===== config.mk =====
export PLATFORM = ihp-sg13g2
export DESIGN_NAME = alu_op_sequencer
export DESIGN_NICKNAME = d
export VERILOG_FILES = /design/src/rtl/alu_pkg.sv /design/src/rtl/alu_result_buf.sv /design/src/rtl/alu_op_sequencer.sv
export SDC_FILE = /design/constraint.sdc
export NUM_CORES = 1
export LEC_CHECK = 0
export BUFFER_PORTS_ARGS = -buffer_cell sg13g2_buf_4
export CAP_MARGIN = 20
export CORE_MARGIN = 30
export CORE_UTILIZATION = 30
export CTS_BUF_LIST = sg13g2_buf_8
export DETAILED_ROUTE_END_ITERATION = 12
export HOLD_SLACK_MARGIN = 0.06
export PLACE_DENSITY = 0.52
export SLEW_MARGIN = 15
export SYNTH_ARGS = -nofsm -noshare
export SYNTH_HDL_FRONTEND = slang
export SYNTH_SLANG_ARGS = --single-unit

===== constraint.sdc =====
create_clock -name clk -period 1.35 [get_ports clk]
set_clock_uncertainty 0.15 [all_clocks]
set_input_delay 0.27 -clock clk [delete_from_list [all_inputs] [get_ports clk]]
set_output_delay 0.27 -clock clk [all_outputs]
set_load 0.1 [all_outputs]

===== src/rtl/alu_pkg.sv =====
// rtl/alu_pkg.sv - shared constants, FSM encoding and flag layout for the ALU opcode sequencer
package alu_pkg;

  localparam int ALU_DW  = 4;
  localparam int ALU_OPW = 4;

  typedef enum logic [1:0] {
    ST_IDLE    = 2'd0,
    ST_ISSUE   = 2'd1,
    ST_CAPTURE = 2'd2,
    ST_FINISH  = 2'd3
  } seq_state_e;

  // Flag bit positions inside a result-buffer entry {out, z, c, v, p}
  localparam int FLAG_Z = 3;
  localparam int FLAG_C = 2;
  localparam int FLAG_V = 1;
  localparam int FLAG_P = 0;

  localparam logic [ALU_OPW-1:0] OP_ADD = 4'h0;
  localparam logic [ALU_OPW-1:0] OP_SUB = 4'h1;
  localparam logic [ALU_OPW-1:0] OP_AND = 4'h2;
  localparam logic [ALU_OPW-1:0] OP_OR  = 4'h3;
  localparam logic [ALU_OPW-1:0] OP_XOR = 4'h4;

endpackage


===== src/rtl/alu_result_buf.sv =====
// rtl/alu_result_buf.sv - 2**OPW-entry result register file, one write port, one registered read port
module alu_result_buf #(
  parameter int DW  = 4,
  parameter int OPW = 4
) (
  input  logic            clk,
  input  logic            rst_n,
  input  logic            we,
  input  logic [OPW-1:0]  waddr,
  input  logic [DW+3:0]   wdata,
  input  logic [OPW-1:0]  rd_addr,
  output logic [DW+3:0]   rd_data
);

  logic [DW+3:0] mem [2**OPW];

  // Storage is never reset; the sequencer's valid_mask says which entries mean anything
  always_ff @(posedge clk) begin
    if (we) begin
      mem[waddr] <= wdata;
    end
  end

  // Same-edge read sees the pre-write contents
  always_ff @(posedge clk) begin
    if (!rst_n) begin
      rd_data <= '0;
    end else begin
      rd_data <= mem[rd_addr];
    end
  end

endmodule


===== src/rtl/alu_op_sequencer.sv =====
// rtl/alu_op_sequencer.sv - clocked opcode sweep driver for ALU_4bit with per-opcode result capture
module alu_op_sequencer
  import alu_pkg::*;
#(
  parameter int DW  = ALU_DW,
  parameter int OPW = ALU_OPW
) (
  input  logic              clk,
  input  logic              rst_n,
  input  logic              start,
  input  logic [DW-1:0]     op_a,
  input  logic [DW-1:0]     op_b,
  input  logic [OPW-1:0]    op_first,
  input  logic [OPW-1:0]    op_last,
  output logic              busy,
  output logic              done,
  output logic [DW-1:0]     alu_a,
  output logic [DW-1:0]     alu_b,
  output logic [OPW-1:0]    alu_opcode,
  input  logic [DW-1:0]     alu_out,
  input  logic              alu_z,
  input  logic              alu_c,
  input  logic              alu_v,
  input  logic              alu_p,
  input  logic [OPW-1:0]    rd_addr,
  output logic [DW+3:0]     rd_data,
  output logic [2**OPW-1:0] valid_mask
);

  seq_state_e     state_q, state_d;
  logic [DW-1:0]  a_lat, b_lat;
  logic [OPW-1:0] cur_op, last_lat;
  logic           buf_we;
  logic [DW+3:0]  buf_wdata;

  always_ff @(posedge clk) begin
    if (!rst_n) begin
      state_q    <= ST_IDLE;
      a_lat      <= '0;
      b_lat      <= '0;
      cur_op     <= '0;
      last_lat   <= '0;
      alu_a      <= '0;
      alu_b      <= '0;
      alu_opcode <= '0;
      valid_mask <= '0;
    end else begin
      state_q <= state_d;
      case (state_q)
        ST_IDLE: begin
          if (start) begin
            a_lat      <= op_a;
            b_lat      <= op_b;
            cur_op     <= op_first;
            last_lat   <= op_last;
            valid_mask <= '0;
          end
        end
        ST_ISSUE: begin
          alu_a      <= a_lat;
          alu_b      <= b_lat;
          alu_opcode <= cur_op;
        end
        ST_CAPTURE: begin
          valid_mask[cur_op] <= 1'b1;
          // Increment wraps naturally, giving the 15 -> 0 sweep when op_first > op_last
          if (cur_op != last_lat) begin
            cur_op <= cur_op + 1'b1;
          end
        end
        default: ;
      endcase
    end
  end

  always_comb begin
    state_d = state_q;
    busy    = 1'b0;
    done    = 1'b0;
    buf_we  = 1'b0;
    case (state_q)
      ST_IDLE: begin
        if (start) state_d = ST_ISSUE;
      end
      ST_ISSUE: begin
        busy    = 1'b1;
        state_d = ST_CAPTURE;
      end
      ST_CAPTURE: begin
        busy    = 1'b1;
        buf_we  = 1'b1;
        state_d = (cur_op == last_lat) ? ST_FINISH : ST_ISSUE;
      end
      ST_FINISH: begin
        done    = 1'b1;
        state_d = ST_IDLE;
      end
      default: state_d = ST_IDLE;
    endcase
  end

  always_comb begin
    buf_wdata         = '0;
    buf_wdata[DW+3:4] = alu_out;
    buf_wdata[FLAG_Z] = alu_z;
    buf_wdata[FLAG_C] = alu_c;
    buf_wdata[FLAG_V] = alu_v;
    buf_wdata[FLAG_P] = alu_p;
  end

  alu_result_buf #(
    .DW  (DW),
    .OPW (OPW)
  ) u_buf (
    .clk     (clk),
    .rst_n   (rst_n),
    .we      (buf_we),
    .waddr   (cur_op),
    .wdata   (buf_wdata),
    .rd_addr (rd_addr),
    .rd_data (rd_data)
  );

endmodule


### Word level (Yosys, flattened, before mapping)

Memories as Yosys holds them, arrays and structs flattened. A register that Yosys moved wholly into a read port is not among the register bits.
Index checks and enable logic that the tools add are counted.

* word-level logic and storage cells: 44
* memory bits (writable): 128
* flip-flop bits (word level): 46
* output and inout bits: 38
* memories: 1
* input bits: 31

Memories
* u_buf.mem: words 16, width 8, read ports 1, clocked after memory_dff 1, write ports 1, line alu_result_buf.sv:15 `logic [DW+3:0] mem [2**OPW];`

* reductions and logical operators: 8
* bitwise logic cells: 1
* equal/unequal tests: 7
* multiplexer cells: 15
* magnitude comparators: 2
* add/sub/neg operators: 1

Operators with widths (number)
* $pmux W16 S2: 1
* $mux W16: 1
* $or A16 B16 Y16: 1
* $mux W4: 2
* $pmux W2 S4: 1
* $pmux W4 S2: 1
* $mux W1: 6
* $lt A4 B5 Y1 const B: 1
* $add A4 B1 Y4 const B: 1
* $demux W1 S4: 1
* $eq A2 B2 Y1 const B: 2
* $eq A4 B4 Y1: 1
* $ge A4 B1 Y1 const B: 1
* $mux W2: 2
* $ne A2 B2 Y1 const B: 2
* $ne A4 B4 Y1: 1
* $reduce_and A2 Y1: 2
* $reduce_and A3 Y1: 1
* $eq A2 B1 Y1 const B: 1
* $logic_not A2 Y1: 1
* $reduce_bool A2 Y1: 1
* $reduce_or A2 Y1: 1
* $logic_and A1 B1 Y1: 1
* $logic_not A1 Y1: 1

### Depth between registers and ports, before layout

Gate-level depths: netlist of run 1.

* word-level depth: 6
* mapped depth: 8
* gate-level depth less buffers: 6

### By module

From an unflattened synthesis of run 1, not the netlist that was laid out.

* cell total of the unflattened synthesis: 617
* area total of the unflattened synthesis: 15436.3 um2

By module, submodules not included
* alu_result_buf: area an instance 11515.5 um2, sequential area each 6662.5 um2, cells an instance 409, times used 1
* alu_op_sequencer: area an instance 3920.8 um2, sequential area each 2253.5 um2, cells an instance 208, times used 1

### Least setup slack after synthesis of run 1

OpenSTA, ideal clock, no wires.

* kind: register to output
* start point: register state_q[0]
* end point: output port busy
* cell stages (with the launch flop): 6
* buffers on the path: 3
* setup slack: -0.084 ns
* data arrival time: 1.014 ns
* required time: 0.930 ns
* cells stage by stage: dfrbpq_1 -> buf_8 -> nor2b_1 -> buf_1 -> buf_2 -> nand2b_1

* cells in the longest elaborated chain, start to end: 3
* elaborated cells between the ends (all ways): 4
* those cells by class: 2 x eq/ne; 1 x mux; 1 x reduce/logical

Ends and longest elaborated chain
* start: declaration: line alu_op_sequencer.sv:30 `seq_state_e state_q, state_d;`
* start signal: assignment: line alu_op_sequencer.sv:48 `state_q <= state_d;`
* $eq A2 B2 Y1 / $eq A2 B1 Y1 (equally long branches): line alu_op_sequencer.sv:81 `case (state_q)`
* $reduce_or A2 Y1 (no line) *
* $mux W1 *: line alu_op_sequencer.sv:81
* end: declaration: line alu_op_sequencer.sv:15 `output logic busy,`

Every way passes the cells marked *; elsewhere a longest branch is shown, timed or not.

### Worst setup path in the final report of run 1

Same ends and word-level chain as after synthesis.

==> run_results.csv, run 1 <==
group,metric,value,unit
run_status,status,"complete, but fails checks",
run_status,violations,"fanout limit",
pwr,switchingPower,2310,uW
worst_setup_path,crit_path_end_kind,"primary output",
pwr,total_leakage_power,2.03,uW
floorplanning,die_h,285,um
global_route,grtUsageTotal,0.0496,
worst_setup_path,r2r-start,"cur_op[0]$_SDFFE_PN0P_",
clock_network,clk_path_buf_depth,3,
global_route,overflow,0,
worst_setup_path,required,0.93,ns
timing,hold_violations,0,
synthesis,ys_seq_area_frac,0.585,
clock_network,cts_tree,"built",
floorplanning,initial_utilization,0.304,
global_route,grt_pass1_wl,44.5,mm
clock_network,clock_sinks,182,
worst_setup_path,crit_arrival,0.90,ns
floorplanning,tap_cells,0,
timing,drv_fanout,1,
global_route,grt_max_degree,17,
detailed_routing,drt_iter0_markers,193,
clock_network,root_buffer,"buf_8",
place,dp_hpwl,22.1,mm
pwr,pwr-share-clk,0.309,
flow_run,cap_violations,0,
global_route,grt_pass1_vias,5873,
final_layout,fillCellCount,2997,
final_layout,antennaDiodeCount,0,
place,portBuffers,68,
final_layout,num-nets-final,992,
global_route,antenna_found_initial,0,
floorplanning,coreArea,50100,um2
pwr,swShare,0.168,
final_layout,final_layout_size_suffix_gt1_frac,0.216,
pwr,p_per_area,693,nW/um2
place,place.gp.congestion,0.476,
floorplanning,die_w,285,um
floorplanning,row_count,59,
detailed_routing,num_vias,5235,
timing,worst_pin_slew,0.205,ns
worst_setup_path,worstSetupPathType,"flop to primary output",
timing,finalCritPeriodShare,0.975,
synthesis,synthesis.area,15200,um2
worst_setup_path,rr_worst_depth,8,
timing,rsz0062_at_grt,"true",
synthesis,avgSynthCellArea,25.6,um2
pwr,p_int,11500,uW
worst_setup_path,cp_max_fo,4,
final_layout,syn_to_final_growth,30.6,%
worst_setup_path,reg2reg_to,"cur_op[3]$_SDFFE_PN0P_",
pwr,pwr-share-comb,0.093,
synthesis,ys_types,35,
timing,max_freq,0.759,GHz
worst_setup_path,critPathLaunch,"state_q[0]$_SDFFE_PN0P_",
timing,setup-tns-final,0,ns
worst_setup_path,start_kind,"flop",
pwr,ir_drop,14.4,mV
detailed_routing,dr.pass1.iters,4,
pwr,p_seq_frac,0.597,
timing,fin_crit,1.32,ns
clock_network,numCtsBuffers,49,
place,post_dp_cell_area,17900,um2
worst_setup_path,rrSetupSlack,0.05,ns
floorplanning,io_pins,69,
detailed_routing,drt-vias-per-instance,5.40,
clock_network,clk_pin_slew,0.03,ns
timing,setup_violations,0,
final_layout,design_area,19900,um2
detailed_routing,drc,0,
detailed_routing,detail-route-antenna-nets,0,
timing,slew_violations,0,
min_path,hold_class,"primary input to flop",
worst_setup_path,crit_end,"busy",
timing,relSlewSlack,0.918,
detailed_routing,wl_per_cell,31.1,um
detailed_routing,wl,30.1,mm
floorplanning,die_area,81400,um2
synthesis,synth_seq_cells,182,
synthesis,yosys_warnings,1,
clock_network,clock_latency,0.31,ns
synthesis,synth_cells,595,
clock_network,cts_htree_levels,5,
==> sequential cells by signal (all words and copies together), names as in the netlist <==
register / count
b_lat: 4
last_lat: 4
a_lat: 4
alu_opcode: 4
cur_op: 4
alu_a: 4
valid_mask: 16
state_q: 2
u_buf.mem: 128
u_buf.rd_data: 8
alu_b: 4
==> power groups by stage <==
stage	sequential, uW	combinational (uW)	clock, uW
2_1_floorplan	8340	840	0
3_3_place_gp	8310	1200	0
4_1_cts	8240	1270	4350
3_5_place_dp	8310	1210	0
5_1_grt	8280	1390	4570
6_report	8240	1280	4270
==> metrics by stage <==
stage          setup WS, ns  hold slack (ns)   util  cells  total power [uW]
3_3_place_gp        0.00282            0.129  0.357    880              9510
2_1_floorplan       -0.0381            0.121      -    776              9180
4_1_cts            -0.00615           0.0604  0.390    962             13900
6_report             0.0332           0.0872  0.397    969             13800
3_5_place_dp       -0.00804            0.134  0.357    880              9520
5_1_grt             -0.0574           0.0719  0.397    969             14200
==> routing by layer <==
layer,wire (um),vias to the layer above,global-route usage
Metal5,0,-,0
Metal3,14000,35,0.0843
Metal2,15800,2348,0.117
Metal4,259,0,0.000368
Metal1,-,2852,-
==> worst min-delay path by stage <==
| stage | start | endpoint | depth (start not counted) |
|---|---|---|---|
| final | op_last[1] | last_lat[1]$_SDFFE_PN0P_ | 3 |
| after detailed placement | b_lat[0]$_SDFFE_PN0P_ | alu_b[0]$_SDFFE_PN0P_ | 2 |
| after CTS | op_last[1] | last_lat[1]$_SDFFE_PN0P_ | 3 |
| after floorplan | a_lat[3]$_SDFFE_PN0P_ | alu_a[3]$_SDFFE_PN0P_ | 2 |
| after global placement | b_lat[0]$_SDFFE_PN0P_ | alu_b[0]$_SDFFE_PN0P_ | 2 |
| after global routing | op_last[1] | last_lat[1]$_SDFFE_PN0P_ | 3 |
==> repair_timing <==
action	CTS	global route
hold endpoints to repair	27	1
setup buffers	4	6
pin swaps	0	2
resized for setup	11	47
endpoints found under the setup margin	6	139
hold buffers	19	1
==> Yosys cell counts <==
cell type,number,area [um2]
nand2b_1,25,227
nor4_2,1,21.8
inv_2,1,7.26
nor2b_2,3,38.1
dfrbpq_1,182,8920
buf_4,14,203
a221oi_1,1,14.5
a21o_1,6,76.2
a21oi_1,24,218
a21oi_2,1,14.5
nand2_2,2,21.8
inv_1,14,76.2
nor2b_1,3,27.2
nand4_1,1,10.9
nor2_2,5,54.4
o21ai_1,7,63.5
nor3_1,3,27.2
xor2_1,4,58.1
nor3_2,1,16.3
and2_1,17,154
nor4_1,2,21.8
nand2_1,27,196
mux4_1,40,1520
buf_2,11,99.8
buf_1,26,189
nor2_1,13,94.3
tiehi,1,7.26
buf_16,1,45.4
and3_1,1,12.7
buf_8,9,212
nand3_1,1,9.07
a22oi_1,12,130
or2_1,1,9.07
mux2_1,133,2410
nand3b_1,2,25.4
==> kinds of logic (layout without fill, tap and decap cells) <==
family	count (synthesis)	after routing	share of synthesized area
other	1	182	0.000476
buffers and inverters	76	269	0.0547
xor gates and xnor gates	4	4	0.00381
and+or+nand+nor	108	108	0.0635
DFF	182	182	0.585
AOI/OAI and AO/OA	51	51	0.0339
muxes	173	173	0.258
==> final cells by class <==
type                       instances  area (um2)  share of cell area
sequential                       182        8920               0.448
multi-input combinational        336        5550               0.279
timing repair buffer             195        2820               0.142
tie                              182        1320              0.0664
clock buffer                      49        1160              0.0581
inverter                          15        83.5             0.00419
clock inverter                    10        54.4             0.00273
==> critical path: stages, from the launching register on <==
cell      delay (ns)
dfrbpq_2        0.19
buf_8           0.08
nor2b_2         0.08
nand2b_1        0.11
buf_8           0.13
==> cells in the final DEF, fill, tap and decap left out, drive strengths merged, types with 17 or more instances in the layout <==
master       instances
buf                224
tiehi              182
dfrbpq             182
mux2               133
mux4                40
nand2               29
nand2b              25
inv                 25
a21oi               25
dlygate4sd3         20
nor2                18
and2                17
Power figures use the tool's default switching activity.
==> run 2, diff against run 1 <==
MAX_ROUTING_LAYER = Metal4   (was unset)
==> run 2 against run 1 <==
The run still ends with fanout limit unresolved. Sequential cell count stayed put. First-iteration DRC count decreased by 4.1%. Wire length increased by 0.55%. Non-clock buffer count increased by 5. Highest routed layer unchanged.
==> run_results.csv, run 2 (synthesis gave the netlist of run 1 again) <==
group,metric,value,unit
run_status,status,"complete, but fails checks",
run_status,violations,"fanout limit",
worst_setup_path,critPathLaunch,"state_q[0]$_SDFFE_PN0P_",
pwr,p_per_area,693,nW/um2
timing,setup_violations,0,
min_path,hold_end,"last_lat[1]$_SDFFE_PN0P_",
detailed_routing,dr.pass1.iters,4,
worst_setup_path,cpPeakStageDelay,0.19,ns
final_layout,largest_reg_flops,128,
floorplanning,io_pins,69,
place,place.gp.congestion,0.585,
floorplanning,initial_utilization,0.304,
detailed_routing,num_vias,5251,
timing,max_freq,0.759,GHz
timing,hold_violations,0,
global_route,grt_max_degree,17,
worst_setup_path,rrSetupSlack,0.05,ns
clock_network,cts_htree_levels,5,
detailed_routing,wl_per_cell,31.1,um
place,dp_hpwl,22.1,mm
final_layout,reg_top3,"u_buf.mem: 128 flops, valid_mask: 16 flops, u_buf.rd_data: 8 flops",
clock_network,clk_path_buf_depth,3,
pwr,switchingPower,2330,uW
pwr,pwr-share-clk,0.310,
final_layout,layout_commonest_cell,"tiehi",
final_layout,num-nets-final,997,
floorplanning,die_w,285,um
detailed_routing,drt-vias-per-instance,5.39,
final_layout,antennaDiodeCount,0,
global_route,grt_pass1_wl,44.6,mm
global_route,grtUsageTotal,0.0686,
worst_setup_path,crit_arrival,0.90,ns
timing,worst_pin_slew,0.207,ns
timing,finalCritPeriodShare,0.976,
clock_network,numCtsBuffers,49,
pwr,power,13800,uW
pwr,p_seq_frac,0.597,
worst_setup_path,cp_max_fo,5,
final_layout,final_cell_mix,"182 x tiehi, 179 x dfrbpq_1, 133 x mux2_1, 80 x buf_8, 74 x buf_4",
worst_setup_path,crit_slowest_cell,"dfrbpq_2",
final_layout,syn_to_final_growth,30.7,%
worst_setup_path,critical_path.top_delay_family,"buffers and inverters",
pwr,total_leakage_power,2.03,uW
worst_setup_path,start_kind,"flop",
worst_setup_path,reg2reg_to,"cur_op[3]$_SDFFE_PN0P_",
place,portBuffers,68,
clock_network,cts_tree,"built",
floorplanning,row_count,59,
worst_setup_path,cpMostUsedCell,"buf_8",
worst_setup_path,worstSetupPathType,"flop to primary output",
worst_setup_path,cp_num_buf_inv,2,
pwr,pwr-share-comb,0.093,
timing,rsz0062_at_grt,"true",
timing,slew_violations,0,
min_path,hp-start,"op_last[1]",
floorplanning,die_h,285,um
final_layout,final_layout_size_suffix_gt1_frac,0.213,
detailed_routing,drt_iter0_markers,185,
floorplanning,tap_cells,0,
global_route,grt_pass1_vias,5902,
timing,drv_fanout,1,
min_path,worstHoldPathCells,3,
flow_run,cap_violations,0,
pwr,swShare,0.168,
worst_setup_path,r2r-start,"cur_op[0]$_SDFFE_PN0P_",
pwr,ir_drop,11.9,mV
final_layout,regMostFlops,"u_buf.mem",
clock_network,clock_sinks,182,
floorplanning,coreArea,50100,um2
worst_setup_path,crit_chain,"buf_8, nor2b_2, nand2b_1, buf_8",
detailed_routing,wl,30.3,mm
detailed_routing,drc,0,
clock_network,root_buffer,"buf_8",
min_path,hold_class,"primary input to flop",
floorplanning,die_area,81400,um2
global_route,overflow,0,
worst_setup_path,crit_path_end_kind,"primary output",
timing,fin_hold_ws,0.0859,ns
worst_setup_path,required,0.93,ns
clock_network,clock_latency,0.32,ns
clock_network,clk_pin_slew,0.03,ns
worst_setup_path,rr_worst_depth,8,
pwr,p_int,11500,uW
timing,relSlewSlack,0.917,
timing,fin_crit,1.32,ns
detailed_routing,detail-route-antenna-nets,0,
global_route,antenna_found_initial,0,
-- run 2: worst reg2reg max path: cells and delay by family, from the launching register on --
family,cells,stage delay [ns]
AO/OA/AOI/OAI,2,0.17
buffers and inverters,3,0.32
flip-flops,1,0.23
AND/OR/NAND/NOR,3,0.31
-- run 2: how the worst max path moves through the flow --
stage / cells after the start / slack (ns) / endpoint
finish: 4 / 0.03 / busy
global route: 4 / -0.08 / busy
CTS: 4 / -0.006 / done
detailed placement: 5 / -0.008 / u_buf.mem[5][2]$_DFFE_PP_
global placement: 5 / 0.003 / u_buf.mem[5][2]$_DFFE_PP_
floorplan: 5 / -0.04 / busy
-- run 2: stage by stage --
| step | utilization | setup WS (ns) | std cells | setup TNS [ns] | area, um2 |
|---|---|---|---|---|---|
| detailed placement | 0.357 | -0.00804 | 880 | -0.0104 | 17900 |
| finish | 0.398 | 0.0322 | 974 | 0 | 19900 |
| floorplan | - | -0.0381 | 776 | -0.0381 | 16600 |
| global route | 0.398 | -0.0760 | 974 | -1.00 | 19900 |
| CTS | 0.390 | -0.00615 | 962 | -0.00615 | 19500 |
| global placement | 0.357 | 0.00282 | 880 | 0 | 17900 |
-- run 2: power by group through the flow --
stage | logic [uW] | clock network [uW] | registers, uW
after floorplan | 840 | 0 | 8340
after global placement | 1200 | 0 | 8310
after detailed placement | 1210 | 0 | 8310
after CTS | 1270 | 4350 | 8240
after global routing | 1400 | 4570 | 8280
final | 1290 | 4280 | 8240
-- run 2: area by class of cell --
type,count,area [um2]
clock inverter,10,54.4
inverter,15,83.5
fill,2994,30200
clock buffer,49,1160
timing repair buffer,200,2830
tie,182,1320
multi-input combinational,336,5550
sequential,182,8920
-- run 2: timing repair --
item                       in CTS  in global routing
pin swaps                       0                  3
cloned                          0                  0
hold buffers                   19                  2
setup buffers                   4                 10
hold endpoints to repair       27                  2
gates resized for setup        11                 46
setup endpoints to repair       6                143
-- run 2: per-layer routing --
metal | track usage | wire length, um | part of all wire | up-vias
Metal2 | 0.117 | 16000 | 0.53 | 2364
Metal1 | - | - | - | 2858
Metal3 | 0.0842 | 14100 | 0.46 | 29
Metal4 | 0.000894 | 209 | 0.0069 | 0
Metal5 | - | 0 | 0 | -
==> run 3, diff against run 2 <==
--- a/config.mk
+++ b/config.mk
@@ -14,5 +14,5 @@
 export HOLD_SLACK_MARGIN = 0.06
 export MAX_ROUTING_LAYER = Metal4
-export PLACE_DENSITY = 0.52
+export PLACE_DENSITY = 0.44
 export SLEW_MARGIN = 15
 export SYNTH_ARGS = -nofsm -noshare
==> constraint.sdc (replaced) <==
create_clock -name clk -period 1.35 [get_ports clk]
set_clock_uncertainty 0.15 [all_clocks]
set_input_delay 0.135 -clock clk [delete_from_list [all_inputs] [get_ports clk]]
set_output_delay 0.135 -clock clk [all_outputs]
set_load 0.1 [all_outputs]
==> run 3 against run 2 <==
First-iteration DRC count is 27% lower. Die area stayed put. Register-to-register slack hardly changed. Final cell count is 0.10% lower. Sequential power hardly changed. Sequential share of layout area is 0.29 points higher. Critical path type is now primary input to flop. Highest routed layer unchanged. Combinational power hardly changed. Utilization is 0.27 points lower. Cell area is 0.68% lower. Wire length is 4.1% higher. The flow still finishes with violations (fanout limit).
==> run_results.csv, run 3 (synthesis gave the netlist of run 1 again) <==
group,metric,value,unit
detailed_routing,wl,31.5,mm
final_layout,syn_to_final_growth,29.8,%
timing,slew_violations,0,
worst_setup_path,crit_chain,"dlygate4sd3_1, buf_4, nor2b_1, a22oi_1, dlygate4sd3_1, nor2_1, a21oi_1, a21oi_2",
timing,worst_pin_slew,0.235,ns
timing,relSlewSlack,0.906,
final_layout,largest_reg_flops,128,
clock_network,clock_latency,0.31,ns
worst_setup_path,required,1.38,ns
min_path,hold_class,"primary input to flop",
timing,rsz0062_at_grt,"true",
detailed_routing,drt-vias-per-instance,5.40,
clock_network,numCtsBuffers,49,
place,portBuffers,68,
worst_setup_path,worstSetupPathType,"primary input to flop",
run_status,status,"complete, but fails checks",
floorplanning,die_w,285,um
worst_setup_path,cpMostUsedCell,"dlygate4sd3_1",
worst_setup_path,cpPeakStageDelay,0.39,ns
detailed_routing,wl_per_cell,32.4,um
final_layout,seq_area,8920,um2
final_layout,reg_top3,"u_buf.mem: 128 flops, valid_mask: 16 flops, u_buf.rd_data: 8 flops",
timing,finalCritPeriodShare,0.970,
final_layout,multi_input_area,5540,um2
timing,max_freq,0.764,GHz
final_layout,num-nets-final,996,
worst_setup_path,start_kind,"primary input",
min_path,worstHoldPathCells,3,
global_route,grt_pass1_wl,46.7,mm
clock_network,clk_path_buf_depth,3,
timing,drv_fanout,1,
clock_network,clock_sinks,182,
place,pre_cts_slack,-0.0602,ns
floorplanning,tap_cells,0,
global_route,antenna_found_initial,0,
pwr,ir_drop,7.29,mV
pwr,switchingPower,2360,uW
floorplanning,row_count,59,
final_layout,final_layout_size_suffix_gt1_frac,0.198,
detailed_routing,drt_iter0_markers,135,
pwr,p_int,11500,uW
timing,setup_violations,0,
global_route,grt_pass1_vias,5998,
final_layout,layout_commonest_cell,"tiehi",
global_route,grt_max_degree,17,
place,place_inst,880,
floorplanning,io_pins,69,
final_layout,regMostFlops,"u_buf.mem",
pwr,p_seq_frac,0.597,
place,place.gp.congestion,0.617,
detailed_routing,num_vias,5258,
pwr,p_per_area,698,nW/um2
final_layout,final_cells,973,
global_route,overflow,0,
worst_setup_path,cp_max_fo,4,
worst_setup_path,crit_slowest_cell,"dlygate4sd3_1",
detailed_routing,detail-route-antenna-nets,0,
pwr,total_leakage_power,2.03,uW
global_route,grtUsageTotal,0.0716,
floorplanning,coreArea,50100,um2
clock_network,clk_pin_slew,0.03,ns
timing,fin_crit,1.31,ns
worst_setup_path,rr_worst_depth,6,
floorplanning,die_h,285,um
clock_network,cts_htree_levels,5,
timing,hold_violations,0,
final_layout,design_area,19800,um2
floorplanning,die_area,81400,um2
detailed_routing,dr.pass1.iters,4,
clock_network,cts_tree,"built",
pwr,pwr-share-clk,0.310,
place,post_dp_cell_area,17900,um2
floorplanning,initial_utilization,0.304,
pwr,power,13800,uW
final_layout,final_cell_mix,"182 x tiehi, 181 x dfrbpq_1, 133 x mux2_1, 75 x buf_8, 71 x buf_4",
final_layout,fin_util,0.395,
flow_run,cap_violations,0,
detailed_routing,drc,0,
place,dp_hpwl,23.5,mm
run_status,violations,"fanout limit",
worst_setup_path,crit_arrival,1.34,ns
worst_setup_path,crit_path_end_kind,"flop",
pwr,swShare,0.170,
final_layout,antennaDiodeCount,0,
pwr,pwr-share-comb,0.092,
timing,timing.final.ws_setup,0.0403,ns
final_layout,fillCellCount,3004,
clock_network,root_buffer,"buf_8",
run 3: cell type report:
class	count	area share
inverters	15	0.00422
flip-flops and latches	182	0.451
clock inverters	10	0.00275
multi-input cells	336	0.280
clock buffers	49	0.0584
repair buffers	199	0.137
tie cells	182	0.0668
run 3: routing by layer:
| layer | vias to the layer above | wire length [um] | global-route usage |
|---|---|---|---|
| Metal1 | 2858 | - | - |
| Metal2 | 2384 | 16700 | 0.120 |
| Metal3 | 16 | 14800 | 0.0897 |
| Metal4 | 0 | 41 | 0 |
| Metal5 | - | 0 | - |
run 3: repair_timing:
action / CTS / global route
gates resized for setup: 7 / 23
setup endpoints to repair: 16 / 91
pin swaps: 0 / 2
hold endpoints to repair: 125 / 0
setup buffers: 0 / 6
hold buffers: 28 / 0
run 3: stage by stage:
step | TNS [ns] | hold slack [ns]
floorplan | 0 | 0.0908
global placement | -0.699 | 0.129
detailed placement | -0.466 | 0.134
CTS | 0 | 0.0720
global route | -0.0263 | 0.0790
finish | 0 | 0.118
run 3: path summary, 6_finish.rpt:
kind,startpoint,slack [ns],endpoint
worst max-delay path,start,0.04,cur_op[2]$_SDFFE_PN0P_
worst min-delay path,rd_addr[3],0.12,u_buf.rd_data[7]$_SDFF_PN0_
worst max register to register,cur_op[2]$_SDFFE_PN0P_,0.05,cur_op[2]$_SDFFE_PN0P_
worst min register to register,a_lat[1]$_SDFFE_PN0P_,0.15,alu_a[1]$_SDFFE_PN0P_
run 3: worst max-delay path, delay by kind of cell:
kind / cells / cell delay (ns)
buffers and inverters: 3 / 0.84
and+or+nand+nor: 2 / 0.19
AOI/OAI and AO/OA: 3 / 0.18
run 3: power groups by stage:
stage / logic [uW] / registers [uW] / clock network (uW)
5_1_grt: 1380 / 8290 / 4620
4_1_cts: 1280 / 8260 / 4400
6_report: 1280 / 8250 / 4290
3_3_place_gp: 1200 / 8310 / 0
2_1_floorplan: 836 / 8340 / 0
3_5_place_dp: 1210 / 8320 / 0
